## src/rtl/pwr_pkg.sv

```systemverilog
// Shared definitions for the power-domain response controller: FSM state
// encodings, violation codes, settle-time default and violation priority.
package pwr_pkg;

  typedef enum logic [2:0] {
    ST_RUN     = 3'd0,
    ST_ISO     = 3'd1,
    ST_SAVE    = 3'd2,
    ST_OFF     = 3'd3,
    ST_RAMP    = 3'd4,
    ST_UP      = 3'd5,
    ST_RESTORE = 3'd6
  } pwr_state_e;

  localparam int unsigned PG_DLY_DEFAULT = 8;
  localparam int          CNT_W          = 8;

  localparam logic [2:0] ERR_NONE       = 3'd0;
  localparam logic [2:0] ERR_PSE_NO_ISO = 3'd1;
  localparam logic [2:0] ERR_PSE_NO_RET = 3'd2;
  localparam logic [2:0] ERR_RET_NO_ISO = 3'd3;
  localparam logic [2:0] ERR_ISO_NO_PSE = 3'd4;

  // Same-cycle violations resolve in pse, ret, iso order.
  function automatic logic [2:0] viol_code(input logic pse_fall,
                                           input logic ret_rise,
                                           input logic iso_fall,
                                           input logic iso,
                                           input logic ret,
                                           input logic pse);
    logic [2:0] code;
    code = ERR_NONE;
    if (pse_fall && !iso)      code = ERR_PSE_NO_ISO;
    else if (pse_fall && !ret) code = ERR_PSE_NO_RET;
    else if (ret_rise && !iso) code = ERR_RET_NO_ISO;
    else if (iso_fall && !pse) code = ERR_ISO_NO_PSE;
    return code;
  endfunction

endpackage

```

## src/rtl/pwr_dom_resp_if.sv

```systemverilog
// Signal bundle between the power controller (master) and the domain
// response block (slave).
interface pwr_dom_resp_if;

  // Level protocol, no valid/ready: the controller holds iso_en/ret_en/pse
  // as levels and the block reacts to their sampled edges; save_req and
  // restore_req are single-cycle pulses, every other output is a level.
  logic       iso_en;
  logic       ret_en;
  logic       pse;
  logic       dom_clk_en;
  logic       dom_rst_n;
  logic       pwr_good;
  logic       save_req;
  logic       restore_req;
  logic       busy;
  logic       err;
  logic [2:0] err_code;
  logic [2:0] dom_state;

  modport master (
    output iso_en, ret_en, pse,
    input  dom_clk_en, dom_rst_n, pwr_good, save_req, restore_req,
    input  busy, err, err_code, dom_state
  );

  modport slave (
    input  iso_en, ret_en, pse,
    output dom_clk_en, dom_rst_n, pwr_good, save_req, restore_req,
    output busy, err, err_code, dom_state
  );

endinterface

```

## src/rtl/pwr_settle_cnt.sv

```systemverilog
// Rail settle counter: counts enabled cycles up to PG_DLY and saturates;
// o_done flags the cycle whose increment reaches PG_DLY.
module pwr_settle_cnt
  import pwr_pkg::*;
#(
  parameter int unsigned PG_DLY = PG_DLY_DEFAULT
) (
  input  logic clk,
  input  logic rst_n,
  input  logic i_clear,
  input  logic i_enable,
  output logic o_done
);

  localparam logic [CNT_W-1:0] LP_TOP  = CNT_W'(PG_DLY);
  localparam logic [CNT_W-1:0] LP_LAST = CNT_W'(PG_DLY - 1);

  logic [CNT_W-1:0] r_cnt;

  always_ff @(posedge clk or negedge rst_n) begin
    if (!rst_n) begin
      r_cnt <= '0;
    end else if (i_clear) begin
      r_cnt <= '0;
    end else if (i_enable && (r_cnt != LP_TOP)) begin
      r_cnt <= r_cnt + CNT_W'(1);
    end
  end

  assign o_done = i_enable && !i_clear && (r_cnt == LP_LAST);

endmodule

```

## src/rtl/pwr_dom_resp.sv

```systemverilog
// Power-domain response controller: sequences isolation, retention save,
// rail off/ramp, domain reset release and restore from controller requests.
module pwr_dom_resp
  import pwr_pkg::*;
#(
  parameter int unsigned PG_DLY = PG_DLY_DEFAULT
) (
  input  logic           clk,
  input  logic           rst_n,
  pwr_dom_resp_if.slave  bus
);

  logic       r_iso, r_ret, r_pse;
  logic       r_iso_d, r_ret_d, r_pse_d;
  logic [1:0] r_boot;
  pwr_state_e r_state;
  logic       r_clk_en, r_dom_rst_n, r_pwr_good;
  logic       r_save_req, r_restore_req, r_ret_valid;
  logic       r_err;
  logic [2:0] r_err_code;

  pwr_state_e w_nxt_state;
  logic       w_nxt_clk_en, w_nxt_dom_rst_n, w_nxt_pwr_good;
  logic       w_nxt_save_req, w_nxt_restore_req, w_nxt_ret_valid;
  logic       w_nxt_err;
  logic [2:0] w_nxt_err_code;
  logic       w_live, w_pse_rise, w_pse_fall, w_ret_rise, w_iso_rise, w_iso_fall;
  logic [2:0] w_viol;
  logic       w_cnt_clear, w_cnt_en, w_cnt_done;

  // Inputs are sampled once; edges compare the sample with the one before.
  always_ff @(posedge clk or negedge rst_n) begin
    if (!rst_n) begin
      r_iso   <= 1'b0;
      r_ret   <= 1'b0;
      r_pse   <= 1'b0;
      r_iso_d <= 1'b0;
      r_ret_d <= 1'b0;
      r_pse_d <= 1'b0;
      r_boot  <= 2'b11;
    end else begin
      r_iso   <= bus.iso_en;
      r_ret   <= bus.ret_en;
      r_pse   <= bus.pse;
      r_iso_d <= r_iso;
      r_ret_d <= r_ret;
      r_pse_d <= r_pse;
      r_boot  <= {r_boot[0], 1'b0};
    end
  end

  // r_boot masks the fake 0->1 edges seen while the input pipe first fills.
  assign w_live     = (r_boot == 2'b00);
  assign w_pse_rise = w_live &  r_pse & ~r_pse_d;
  assign w_pse_fall = w_live & ~r_pse &  r_pse_d;
  assign w_ret_rise = w_live &  r_ret & ~r_ret_d;
  assign w_iso_rise = w_live &  r_iso & ~r_iso_d;
  assign w_iso_fall = w_live & ~r_iso &  r_iso_d;
  assign w_viol     = viol_code(w_pse_fall, w_ret_rise, w_iso_fall, r_iso, r_ret, r_pse);

  pwr_settle_cnt #(.PG_DLY(PG_DLY)) u_settle (
    .clk      (clk),
    .rst_n    (rst_n),
    .i_clear  (w_cnt_clear),
    .i_enable (w_cnt_en),
    .o_done   (w_cnt_done)
  );

  always_ff @(posedge clk or negedge rst_n) begin
    if (!rst_n) begin
      r_state       <= ST_RUN;
      r_clk_en      <= 1'b1;
      r_dom_rst_n   <= 1'b0;
      r_pwr_good    <= 1'b1;
      r_save_req    <= 1'b0;
      r_restore_req <= 1'b0;
      r_ret_valid   <= 1'b0;
      r_err         <= 1'b0;
      r_err_code    <= ERR_NONE;
    end else begin
      r_state       <= w_nxt_state;
      r_clk_en      <= w_nxt_clk_en;
      r_dom_rst_n   <= w_nxt_dom_rst_n;
      r_pwr_good    <= w_nxt_pwr_good;
      r_save_req    <= w_nxt_save_req;
      r_restore_req <= w_nxt_restore_req;
      r_ret_valid   <= w_nxt_ret_valid;
      r_err         <= w_nxt_err;
      r_err_code    <= w_nxt_err_code;
    end
  end

  always_comb begin
    w_nxt_state       = r_state;
    w_nxt_clk_en      = r_clk_en;
    w_nxt_dom_rst_n   = r_dom_rst_n;
    w_nxt_pwr_good    = r_pwr_good;
    w_nxt_save_req    = 1'b0;
    w_nxt_restore_req = 1'b0;
    w_nxt_ret_valid   = r_ret_valid;
    w_nxt_err         = r_err;
    w_nxt_err_code    = r_err_code;
    w_cnt_clear       = 1'b0;
    w_cnt_en          = 1'b0;

    if (!r_err && (w_viol != ERR_NONE)) begin
      w_nxt_err      = 1'b1;
      w_nxt_err_code = w_viol;
    end

    if (r_boot == 2'b10) begin
      // First real sample of pse decides between releasing reset and OFF.
      if (r_pse) begin
        w_nxt_dom_rst_n = 1'b1;
      end else begin
        w_nxt_state    = ST_OFF;
        w_nxt_clk_en   = 1'b0;
        w_nxt_pwr_good = 1'b0;
        w_cnt_clear    = 1'b1;
      end
    end else if (w_pse_fall) begin
      w_nxt_state     = ST_OFF;
      w_nxt_clk_en    = 1'b0;
      w_nxt_pwr_good  = 1'b0;
      w_nxt_dom_rst_n = 1'b0;
      w_cnt_clear     = 1'b1;
    end else if (w_live) begin
      case (r_state)
        ST_RUN: begin
          if (w_iso_rise && r_pse) begin
            w_nxt_state  = ST_ISO;
            w_nxt_clk_en = 1'b0;
          end
        end
        ST_ISO: begin
          if (w_ret_rise) begin
            w_nxt_state     = ST_SAVE;
            w_nxt_save_req  = 1'b1;
            w_nxt_ret_valid = 1'b1;
          end else if (w_iso_fall) begin
            w_nxt_state  = ST_RUN;
            w_nxt_clk_en = 1'b1;
          end
        end
        ST_SAVE: begin
          w_nxt_state = ST_SAVE;
        end
        ST_OFF: begin
          if (w_pse_rise) begin
            w_nxt_state = ST_RAMP;
            w_cnt_en    = 1'b1;
            if (w_cnt_done) w_nxt_pwr_good = 1'b1;
          end
        end
        ST_RAMP: begin
          w_cnt_en = r_pse;
          if (w_cnt_done) w_nxt_pwr_good = 1'b1;
          if (r_pwr_good) begin
            w_nxt_state     = ST_UP;
            w_nxt_dom_rst_n = 1'b1;
          end
        end
        ST_UP: begin
          // ret and iso are checked as levels so early drops are simply deferred.
          if (r_ret_valid && !r_ret && r_dom_rst_n) begin
            w_nxt_state       = ST_RESTORE;
            w_nxt_restore_req = 1'b1;
          end else if (!r_ret_valid && !r_iso && r_dom_rst_n) begin
            w_nxt_state  = ST_RUN;
            w_nxt_clk_en = 1'b1;
          end
        end
        ST_RESTORE: begin
          w_nxt_ret_valid = 1'b0;
          if (!r_iso) begin
            w_nxt_state  = ST_RUN;
            w_nxt_clk_en = 1'b1;
          end
        end
        default: begin
          w_nxt_state = ST_RUN;
        end
      endcase
    end
  end

  assign bus.dom_clk_en  = r_clk_en;
  assign bus.dom_rst_n   = r_dom_rst_n;
  assign bus.pwr_good    = r_pwr_good;
  assign bus.save_req    = r_save_req;
  assign bus.restore_req = r_restore_req;
  assign bus.busy        = (r_state != ST_RUN);
  assign bus.err         = r_err;
  assign bus.err_code    = r_err_code;
  assign bus.dom_state   = r_state;

endmodule

```

## src/flat_wrapper.sv

```systemverilog
// flat-port wrapper written by rule: the top's interface ports become plain ports
module pwr_dom_resp_flat import pwr_pkg::*;
#(
  parameter int unsigned PG_DLY = PG_DLY_DEFAULT
)
  (clk, rst_n, bus_iso_en, bus_ret_en, bus_pse, bus_dom_clk_en, bus_dom_rst_n, bus_pwr_good, bus_save_req, bus_restore_req, bus_busy, bus_err, bus_err_code, bus_dom_state);
  pwr_dom_resp_if bus_i ();
  input  logic clk;
  input  logic rst_n;
  input wire logic [$bits(bus_i.iso_en)-1:0] bus_iso_en;
  input wire logic [$bits(bus_i.ret_en)-1:0] bus_ret_en;
  input wire logic [$bits(bus_i.pse)-1:0] bus_pse;
  output wire logic [$bits(bus_i.dom_clk_en)-1:0] bus_dom_clk_en;
  output wire logic [$bits(bus_i.dom_rst_n)-1:0] bus_dom_rst_n;
  output wire logic [$bits(bus_i.pwr_good)-1:0] bus_pwr_good;
  output wire logic [$bits(bus_i.save_req)-1:0] bus_save_req;
  output wire logic [$bits(bus_i.restore_req)-1:0] bus_restore_req;
  output wire logic [$bits(bus_i.busy)-1:0] bus_busy;
  output wire logic [$bits(bus_i.err)-1:0] bus_err;
  output wire logic [$bits(bus_i.err_code)-1:0] bus_err_code;
  output wire logic [$bits(bus_i.dom_state)-1:0] bus_dom_state;
  assign bus_i.iso_en = bus_iso_en;
  assign bus_i.ret_en = bus_ret_en;
  assign bus_i.pse = bus_pse;
  assign bus_dom_clk_en = bus_i.dom_clk_en;
  assign bus_dom_rst_n = bus_i.dom_rst_n;
  assign bus_pwr_good = bus_i.pwr_good;
  assign bus_save_req = bus_i.save_req;
  assign bus_restore_req = bus_i.restore_req;
  assign bus_busy = bus_i.busy;
  assign bus_err = bus_i.err;
  assign bus_err_code = bus_i.err_code;
  assign bus_dom_state = bus_i.dom_state;
  pwr_dom_resp #(.PG_DLY(PG_DLY)) u_core (.clk(clk), .rst_n(rst_n), .bus(bus_i));
endmodule
```

## config.mk

```make
export PLATFORM = asap7
export DESIGN_NAME = pwr_dom_resp_flat
export DESIGN_NICKNAME = d
export VERILOG_FILES = /design/src/rtl/pwr_pkg.sv /design/src/rtl/pwr_dom_resp_if.sv /design/src/rtl/pwr_settle_cnt.sv /design/src/rtl/pwr_dom_resp.sv /design/src/flat_wrapper.sv
export SDC_FILE = /design/constraint.sdc
export NUM_CORES = 1
export LEC_CHECK = 0
export ABC_CLOCK_PERIOD_IN_PS = 540
export BUFFER_PORTS_ARGS = -buffer_cell BUFx2_ASAP7_75t_R
export CAP_MARGIN = 20
export CORE_ASPECT_RATIO = 1.5
export CORE_MARGIN = 1
export CORE_UTILIZATION = 50
export CORNER = BC
export CTS_CLUSTER_SIZE = 25
export DETAILED_ROUTE_END_ITERATION = 8
export PLACE_DENSITY = 0.8
export SKIP_LAST_GASP = 1
export SYNTH_ARGS = -nofsm -noshare
export SYNTH_HDL_FRONTEND = slang
export SYNTH_SLANG_ARGS = --single-unit
```

## constraint.sdc

```tcl
# times in ps, capacitances in fF
create_clock -name clk -period 540 [get_ports clk]
set_input_delay 27 -clock clk [delete_from_list [all_inputs] [get_ports clk]]
set_output_delay 27 -clock clk [all_outputs]
set_load 2 [all_outputs]
```

---- Word-level counts from Yosys, hierarchy flattened ----
Cells that the tools add are included.
storage, ports and cells
  register bits ........................... 29
  bits in latches ......................... 0
  bits in writable memories ............... 0
  bits in read-only memories .............. 0
  input port bits ......................... 5
  output and inout bits ................... 13
  memories kept ........................... 0
cells by class
  add/subtract/negate cells ............... 1
  multiply operators ...................... 0
  div/mod/pow operators ................... 0
  magnitude comparators ................... 0
  equal/unequal tests ..................... 22
  shift-type cells ........................ 0
  mux-type cells .......................... 62
  bitwise operators ....................... 17
  reduce and logical (&&, ||, !) cells .... 35
operators with widths
  kind                                                    count
  2-to-1 mux 3 bit                                        16
  2-to-1 mux 1 bit                                        39
  case mux 3 bit (7 select lines)                         1
  inequality test 4 x 1 -> 1 bit (second input constant)  5
  2-to-1 mux 8 bit                                        2
  nonzero test 3 bit                                      5
  logical AND 1 bit                                       13
  bitwise AND 1 bit                                       10
  inequality test 5 x 1 -> 1 bit (second input constant)  2
  equality test 3 bit (second input constant)             3
  AND reduction 9 bit                                     1
  adder 8 x 1 -> 8 bit (second input constant)            1
  equality test 8 x 3 -> 1 bit (second input constant)    1
  inequality test 8 x 4 -> 1 bit (second input constant)  1
  AND reduction 4 bit                                     2
  AND reduction 8 bit                                     1
  NOT 1 bit                                               7
  equality test 3 x 2 -> 1 bit (second input constant)    2
  logical NOT 1 bit                                       6
  case mux 1 bit (2 select lines)                         3
  nonzero test 6 bit                                      1
  AND reduction 5 bit                                     1
  inequality test 2 x 1 -> 1 bit (second input constant)  2
  inequality test 4 x 2 -> 1 bit (second input constant)  1
  other kinds (10)                                        11

---- Depth between registers and ports, before layout ----
Gate-level depths: netlist of the first run.
  word-level depth ........................ 16
  gate-level depth with buffers ........... 7
  depth with buffers taken out ............ 6

---- Cells and area by module ----
Synthesis of the first run repeated with hierarchy kept, for this count alone.
unflattened totals
  cell total of the unflattened synthesis .. 172
  area, all modules ....................... 24.115 sq um
modules (own cells, without submodules)
  module          instances  cells each  area an instance (sq um)  sequential area each (sq um)
  pwr_dom_resp    1          132         18.006                    7.961
  pwr_settle_cnt  1          40          6.109                     3.033

---- Worst setup path after synthesis of the first run ----
No wires, ideal clock.
  path type ............................... register -> register
  start point ............................. reg u_core.r_state[2] (netlist: u_core.bus.dom_state[2])
  end point ............................... reg u_core.u_settle.r_cnt[7]
  setup time .............................. 14.6 ps
  arrival time ............................ 186.8 ps
  data required time ...................... 525.4 ps
  setup slack ............................. 338.6 ps
  stages on the path, launching flop included .. 7
  buffers on the path ..................... 1
  path through ............................ DFFASRHQNx1 BUFx2 OR4x1 OA21x2 OR5x1 XOR2x2 AND2x4
between the ends
  longest elaborated chain between the ends .. 7
  elaborated cells between the ends (all ways) .. 8
  classes of those cells .................. eq/ne (2); mux (4); reduce/logical (2)
ends and longest elaborated chain
  item                                                                        line                  text
  start: declaration                                                          pwr_dom_resp.sv:16    pwr_state_e r_state;
  start signal: assignment                                                    pwr_dom_resp.sv:81    r_state <= w_nxt_state;
  equality test 3 bit / equality test 3 x 2 -> 1 bit (equally long branches)  pwr_dom_resp.sv:128   case (r_state)
  case mux 1 bit (2 select lines) (*)                                         pwr_dom_resp.sv:128
  2-to-1 mux 1 bit (*)                                                        pwr_dom_resp.sv:127   end else if (w_live) begin
  2-to-1 mux 1 bit (*)                                                        pwr_dom_resp.sv:121   end else if (w_pse_fall) begin
  2-to-1 mux 1 bit (*)                                                        pwr_dom_resp.sv:111   if (r_boot == 2'b10) begin
  logical AND 1 bit (*)                                                       pwr_settle_cnt.sv:25  end else if (i_enable && (r_cnt != LP_TOP)) begin
  nonzero test 2 bit (no line) (*)                                            n/a
  end signal: assignment                                                      pwr_settle_cnt.sv:26  r_cnt <= r_cnt + CNT_W'(1);
  end: declaration                                                            pwr_settle_cnt.sv:18  logic [CNT_W-1:0] r_cnt;
Mark *: on every way between the ends. The rest lies on a longest branch, timed or not.
A chain may end at the register's enable or synchronous reset.

---- Worst setup path after layout of the first run ----
  start point ............................. reg u_core.r_boot[1]
  end point ............................... reg u_core.u_settle.r_cnt[7]
between the ends
  longest elaborated chain between the ends .. 10
  elaborated cells between the ends (all ways) .. 16
  classes of those cells .................. eq/ne (1); mux (8); bitwise (4); reduce/logical (3)
ends and longest elaborated chain
  item                             line                  text
  start: declaration               pwr_dom_resp.sv:15    logic [1:0] r_boot;
  start signal: assignment         pwr_dom_resp.sv:48    r_boot <= {r_boot[0], 1'b0};
  logical NOT 2 bit                pwr_dom_resp.sv:53    assign w_live = (r_boot == 2'b00);
  bitwise AND 1 bit (2 in series)  pwr_dom_resp.sv:54    assign w_pse_rise = w_live & r_pse & ~r_pse_d;
  2-to-1 mux 1 bit                 pwr_dom_resp.sv:149   if (w_pse_rise) begin
  case mux 1 bit (2 select lines)  pwr_dom_resp.sv:128
  2-to-1 mux 1 bit                 pwr_dom_resp.sv:127
  2-to-1 mux 1 bit                 pwr_dom_resp.sv:121
  2-to-1 mux 1 bit                 pwr_dom_resp.sv:111
  logical AND 1 bit                pwr_settle_cnt.sv:25
  nonzero test 2 bit (no line)     n/a
Several ways; a longest one is shown, not always the timed one.

==> impl_metrics.json, run 1 <==
{
  "outcome": "finished with violations",
  "violations": "hold timing",
  "worst_setup_path_end_kind": "flop",
  "path_class": "reg2reg",
  "p_sw_frac": 0.3831,
  "antenna_cells": 0,
  "avgRoutedWirePerCell_um": 1.516,
  "clock_latency_ps": 37,
  "period_share": 0.4291,
  "routed_wl_um": 429,
  "combPwrFrac": 0.391,
  "slew_headroom": 0.6726,
  "vias": 1669,
  "htree_levels": 2,
  "routed_via_density": 5.898,
  "powerDensity_nw_per_um2": 9302,
  "synth_seq_cells": 29,
  "p_int_mw": 0.1656,
  "syn_avg_cell_area_sq_um": 0.1415,
  "startpoint": "u_core.r_boot[1]",
  "hp-class": "in2async",
  "r2r_start": "u_core.r_boot[1]",
  "place.gp.congestion": 0.5116,
  "cts_resized": 0,
  "yosysSeqAreaShare": 0.4570,
  "cts_root_buf": "BUFx2",
  "seqPwrFrac": 0.355,
  "synth_top_area_frac": 0.4570,
  "hold_ws_ps": -0.5826,
  "arrival_ps": 256,
  "synth.most_common_cell": "DFFASRHQNx1",
  "layout-drive-gt1-share": 0.2986,
  "ys_top_cells_by_count": "29 x DFFASRHQNx1, 18 x INVx1, 15 x AND3x1",
  "io_pins": 18,
  "clkSlewWorstSetupHoldPaths_ps": 22,
  "die_area_sq_um": 80.42,
  "slew_viol_final": 0,
  "finalHoldViolCount": 1,
  "grt_overflow": 0,
  "initial_utilization": 0.5118,
  "coreArea_sq_um": 47.01,
  "cts_max_path_buffers": 2,
  "cts_buffers": 5,
  "final_antenna_net_count": 0,
  "crit_fanout": 12,
  "cts.sinks": 29,
  "grt_max_degree": 30,
  "syn_inst": 170,
  "area_growth_pct": 19.94,
  "grt_pass1_wl_um": 710,
  "num_rows": 31,
  "ir_worst_vdd_v": 0.005445,
  "finalSetupTns_ps": 0,
  "yosys-top-cells-area": "DFFASRHQNx1 46%, AND3x1 5.5%, OA21x2 4.2%",
  "die_x_um": 7.663,
  "ys_warn_count": 1,
  "port_buffers": 17,
  "total_leakage_power_nw": 13.76,
  "cp.required_ps": 564,
  "reg2reg_depth": 6,
  "clock_skew_ps": 2.873,
  "final_nets": 225,
  "worstMarginPinSlew_ps": 104.8,
  "start_kind": "flop",
  "netSwitchingPower_mw": 0.1028,
  "grt_pass1_vias": 1623,
  "drt_first_pass_iters": 2,
  "drcViolationCount": 0,
  "fp.dieH_um": 10.50,
  "setup_viol": 0,
  "synth_cell_types": 33,
  "maxCapViolCount": 0,
  "synthArstFlopShare": 1.000,
  "synth_flop_cell": "DFFASRHQNx1",
  "postPlaceCellArea_sq_um": 27.50,
  "cts_tree": "built",
  "fin_crit_ps": 231.7,
  "yosysTopAreaCell": "DFFASRHQNx1",
  "globalRouteTotalUtil": 0.06908,
  "hpwl_um": 335.4,
  "fmax_mhz": 4316,
  "cts_setup_buffers": 0,
  "cts-hold-fix-buffers": 6,
  "pwr-share-clk": 0.253,
  "syn_area_sq_um": 24.06,
  "first_iter_violations": 56,
  "rsz0062_at_grt": "false",
  "fin_area_sq_um": 28.85
}
[cell families (layout without fill, tap and decap cells)]
kind of cell    Yosys count  in the layout  synth area share
simple gates             66             66            0.2600
compound gates           38             38            0.1727
buf+inv                  31             54           0.08000
flops                    29             29            0.4570
xor+xnor                  4              4           0.02667
other cells               2             30          0.003636
[layout by cell type (no fill, tap or decap)]
cell type / netlist / final
AND2x4: 2 / 2
OR4x1: 6 / 6
OAI22x1: 1 / 1
OR5x1: 1 / 1
BUFx2: 3 / 28
BUFx12: 0 / 2
XOR2x2: 3 / 3
INVx3: 1 / 1
OR3x1: 9 / 9
NAND2x2: 2 / 2
INVx1: 18 / 18
NOR2x1: 3 / 3
AND3x1: 15 / 15
AOI21x1: 4 / 4
AND4x1: 5 / 5
AOI211x1: 1 / 1
AO21x1: 9 / 9
OAI21x1: 4 / 4
AO22x1: 1 / 1
AND2x2: 5 / 5
INVx2: 4 / 4
OA21x2: 10 / 10
TIEHIx1: 1 / 29
INVx4: 0 / 1
AO32x1: 5 / 5
TIELOx1: 1 / 1
OR2x2: 5 / 5
OA211x2: 2 / 2
DFFASRHQNx1: 29 / 29
AOI22x1: 1 / 1
XNOR2x2: 1 / 1
NAND2x1: 11 / 11
AND5x1: 2 / 2
[worst paths after layout]
path,end,slack [ps]
min in group clk,u_core.r_pse,10
max in group asynchronous,u_core.bus.dom_clk_en,487
min,u_core.bus.err_code[0],-0.6
min reg2reg,u_core.bus.err,42
max,u_core.u_settle.r_cnt[7],308
max reg2reg,u_core.u_settle.r_cnt[7],308
[registers in the layout, summed over array words and instances (netlist names)]
| signal | count |
|---|---|
| u_core.r_boot | 2 |
| u_core.bus.restore_req | 1 |
| u_core.bus.dom_clk_en | 1 |
| u_core.bus.err_code | 3 |
| u_core.r_pse | 1 |
| u_core.bus.dom_state | 3 |
| u_core.u_settle.r_cnt | 8 |
| u_core.bus.save_req | 1 |
| u_core.r_ret_valid | 1 |
| u_core.r_iso_d | 1 |
| u_core.r_iso | 1 |
| u_core.r_pse_d | 1 |
| u_core.r_ret | 1 |
| u_core.r_ret_d | 1 |
| u_core.bus.dom_rst_n | 1 |
| u_core.bus.pwr_good | 1 |
| u_core.bus.err | 1 |
[routing by layer]
metal | GRT usage | routed length, um | part of all wire | vias up
M7 | 0 | 0 | 0 | -
M4 | 0.01806 | 34 | 0.079 | 14
M2 | 0.1218 | 132 | 0.31 | 914
M5 | 0.03112 | 16 | 0.037 | 0
M6 | 0 | 0 | 0 | 0
M1 | - | - | - | 655
M3 | 0.1610 | 246 | 0.57 | 86
[power groups by stage]
stage | clock, mW | combinational, mW | sequential, mW
after floorplan | 0 | 0.104 | 0.0841
after global placement | 0 | 0.103 | 0.0968
after detailed placement | 0 | 0.104 | 0.0971
after CTS | 0.0686 | 0.105 | 0.0952
after global routing | 0.0716 | 0.109 | 0.0964
final | 0.0680 | 0.105 | 0.0954
[through the flow]
| stage | hold slack, ps | util | instances | power (mW) | worst slack, ps |
|---|---|---|---|---|---|
| final | -0.5826 | 0.6138 | 283 | 0.2684 | 308.3 |
| after global routing | 2.880 | 0.6138 | 283 | 0.2774 | 304.1 |
| after CTS | 1.936 | 0.6138 | 283 | 0.2687 | 310.4 |
| after detailed placement | 28.13 | 0.5850 | 269 | 0.2008 | 314.6 |
| after global placement | 28.10 | 0.5850 | 269 | 0.1999 | 317.2 |
| after floorplan | 1.208 | - | 198 | 0.1880 | 338.6 |
[critical path, stage by stage (launching register included)]
cell	delay [ps]
DFFASRHQNx1	74
NAND2x2	16
OR3x1	25
OA21x2	24
OR5x1	38
XOR2x2	27
AND2x4	13
[layout make-up]
type	instances	area [sq um]
Clock buffer	7	0.8311
Clock inverter	1	0.08748
Fill cell	264	18.15
Inverter	23	1.094
Multi-Input combinational cell	108	11.05
Sequential cell	29	10.99
Tap cell	62	1.808
Tie cell	30	1.312
Timing Repair Buffer	23	1.677
No activity file was read; power rests on OpenSTA's default activity.
==> run 2: changes to the inputs <==
--- a/config.mk
+++ b/config.mk
@@ -5,7 +5,7 @@
 export SDC_FILE = /design/constraint.sdc
 export NUM_CORES = 1
 export LEC_CHECK = 0
-export ABC_CLOCK_PERIOD_IN_PS = 540
+export ABC_CLOCK_PERIOD_IN_PS = 190
 export BUFFER_PORTS_ARGS = -buffer_cell BUFx2_ASAP7_75t_R
 export CAP_MARGIN = 20
 export CORE_ASPECT_RATIO = 1.5
@@ -14,7 +14,7 @@
 export CORNER = BC
 export CTS_CLUSTER_SIZE = 25
 export DETAILED_ROUTE_END_ITERATION = 8
-export PLACE_DENSITY = 0.8
+export PLACE_DENSITY = 0.83
 export SKIP_LAST_GASP = 1
 export SYNTH_ARGS = -nofsm -noshare
 export SYNTH_HDL_FRONTEND = slang
==> constraint.sdc (replaced) <==
# times in ps, capacitances in fF
create_clock -name clk -period 190 [get_ports clk]
set_input_delay 9.5 -clock clk [delete_from_list [all_inputs] [get_ports clk]]
set_output_delay 9.5 -clock clk [all_outputs]
set_load 2 [all_outputs]
==> run 2 against run 1 <==
  * The flow finishes with violations (setup timing)
  * Critical path depth is 1 higher
  * Via count is 13% higher
  * Largest power group unchanged
  * Critical path type unchanged
  * Clock skew is 0.18 ps higher
  * Sequential power grew to 2.6 times the previous value
  * Critical endpoint is now u_core.bus.dom_state[2]
  * First-iteration DRC count is 7.1% higher
==> impl_metrics.json, run 2 (synthesis gave the netlist of run 1 again) <==
{
  "drcViolationCount": 0,
  "hp-class": "in2async",
  "r2r_end": "u_core.bus.dom_state[2]",
  "slew_headroom": 0.7516,
  "cts_buffers": 5,
  "clkSlewWorstSetupHoldPaths_ps": 23,
  "vias": 1889,
  "grt_pass1_vias": 1833,
  "final_common_cell": "BUFx2",
  "arrival_ps": 222,
  "setup_viol": 4,
  "netSwitchingPower_mw": 0.3145,
  "layout_common_cells": "35 x BUFx2, 29 x DFFASRHQNx1, 29 x TIEHIx1",
  "cts_tree": "built",
  "die_x_um": 7.663,
  "htree_levels": 2,
  "grt_pass1_wl_um": 788,
  "cp.required_ps": 217,
  "startpoint": "u_core.bus.dom_state[1]",
  "port_buffers": 17,
  "fp.dieH_um": 10.50,
  "setup_slack_ps": -4.846,
  "worstMarginPinSlew_ps": 79.47,
  "io_pins": 18,
  "globalRouteTotalUtil": 0.07467,
  "first_iter_violations": 60,
  "violations": "setup timing",
  "fmax_mhz": 5132,
  "grt_overflow": 0,
  "seqPwrFrac": 0.299,
  "routed_wl_um": 462,
  "die_area_sq_um": 80.42,
  "crit_fanout": 8,
  "outcome": "finished with violations",
  "clock_latency_ps": 37,
  "hpwl_um": 351.9,
  "p_sw_frac": 0.3848,
  "largest_reg_flops": 8,
  "pwr-share-clk": 0.198,
  "antenna_cells": 0,
  "total_leakage_power_nw": 16.45,
  "powerDensity_nw_per_um2": 25840,
  "clock_skew_ps": 3.050,
  "grt_max_degree": 26,
  "cts.sinks": 29,
  "final_nets": 259,
  "initial_utilization": 0.5118,
  "nFillCells": 269,
  "reg2reg_depth": 7,
  "slew_viol_final": 0,
  "p_int_mw": 0.5027,
  "r2r_start": "u_core.bus.dom_state[1]",
  "regMostFlops": "u_core.u_settle.r_cnt",
  "cts_root_buf": "BUFx2",
  "area_growth_pct": 31.45,
  "drt_first_pass_iters": 3,
  "combPwrFrac": 0.504,
  "finalPower_mw": 0.8173,
  "place.gp.congestion": 0.5141,
  "ir_worst_vdd_v": 0.01371,
  "cts_max_path_buffers": 2,
  "coreArea_sq_um": 47.01,
  "avgRoutedWirePerCell_um": 1.457,
  "maxCapViolCount": 0,
  "fin_crit_ps": 194.8,
  "period_share": 1.026,
  "worst_setup_path_end_kind": "flop",
  "rsz0062_at_grt": "true",
  "num_rows": 31,
  "postPlaceCellArea_sq_um": 29.34,
  "routed_via_density": 5.959,
  "finalHoldViolCount": 0,
  "layout-drive-gt1-share": 0.3961,
  "rrSetupSlack_ps": -5,
  "path_class": "reg2reg",
  "fin_area_sq_um": 31.62,
  "final_antenna_net_count": 0,
  "start_kind": "flop"
}
-- run 2: cell count changes in the layout (fill, tap and decap cells not counted), sizes merged --
cell | previous run | this run
BUF | 30 | 63
INV | 24 | 25
-- run 2: through the flow --
stage          setup TNS, ps  instances  hold slack (ps)  utilization  worst slack [ps]
5_1_grt               -37.25        317            2.578       0.6728            -9.387
3_5_place_dp          -23.99        290            10.61       0.6241            -9.888
2_1_floorplan         -2.310        198           -16.29            -            -2.045
6_report              -14.12        317            1.932       0.6728            -4.846
3_3_place_gp          -14.50        290            10.59       0.6241            -7.156
4_1_cts               -12.50        313            1.721       0.6638            -5.635
-- run 2: final cells by class --
class                           count  area, sq um  share of cell area
Tap cell                           62        1.808             0.05717
Tie cell                           30        1.312             0.04149
Sequential cell                    29        10.99              0.3476
Multi-Input combinational cell    108        11.05              0.3495
Clock inverter                      2       0.1458            0.004610
Timing Repair Buffer               57        4.607              0.1457
Clock buffer                        6       0.5978             0.01890
Inverter                           23        1.108             0.03504
-- run 2: worst max-delay path, stage by stage (launching register included) --
cell and delay [ps]:
DFFASRHQNx1 55, BUFx3 25, INVx2 10, AND3x1 22, AO32x1 26, OAI21x1 10
NAND2x1 14, AO32x1 20
-- run 2: power groups by stage --
| stage | clock network (mW) | logic (mW) | registers (mW) |
|---|---|---|---|
| floorplan | 0 | 0.297 | 0.239 |
| global route | 0.169 | 0.428 | 0.246 |
| detailed placement | 0 | 0.367 | 0.252 |
| global placement | 0 | 0.365 | 0.251 |
| finish | 0.162 | 0.412 | 0.244 |
| CTS | 0.163 | 0.389 | 0.243 |
-- run 2: worst max-delay path by stage --
stage,slack [ps],end
after floorplan,-2,u_core.u_settle.r_cnt[7]
after detailed placement,-10,u_core.u_settle.r_cnt[7]
after CTS,-6,u_core.u_settle.r_cnt[7]
after global routing,-9,u_core.bus.dom_state[2]
final,-5,u_core.bus.dom_state[2]
after global placement,-7,u_core.u_settle.r_cnt[7]
-- run 2: what timing repair did --
action | 4_1_cts | 5_1_grt
endpoints found under the setup margin | 6 | 7
resized for setup | 0 | 1
hold buffers | 13 | 0
pin swaps | 2 | 9
hold endpoints to repair | 28 | 0
setup buffers | 2 | 4
-- run 2: per-layer routing --
layer / global-route usage / wire length (um)
M3: 0.1754 / 274
M6: 0 / 0
M4: 0.01600 / 36
M2: 0.1402 / 139
M7: 0 / 0
M5: 0.02602 / 12
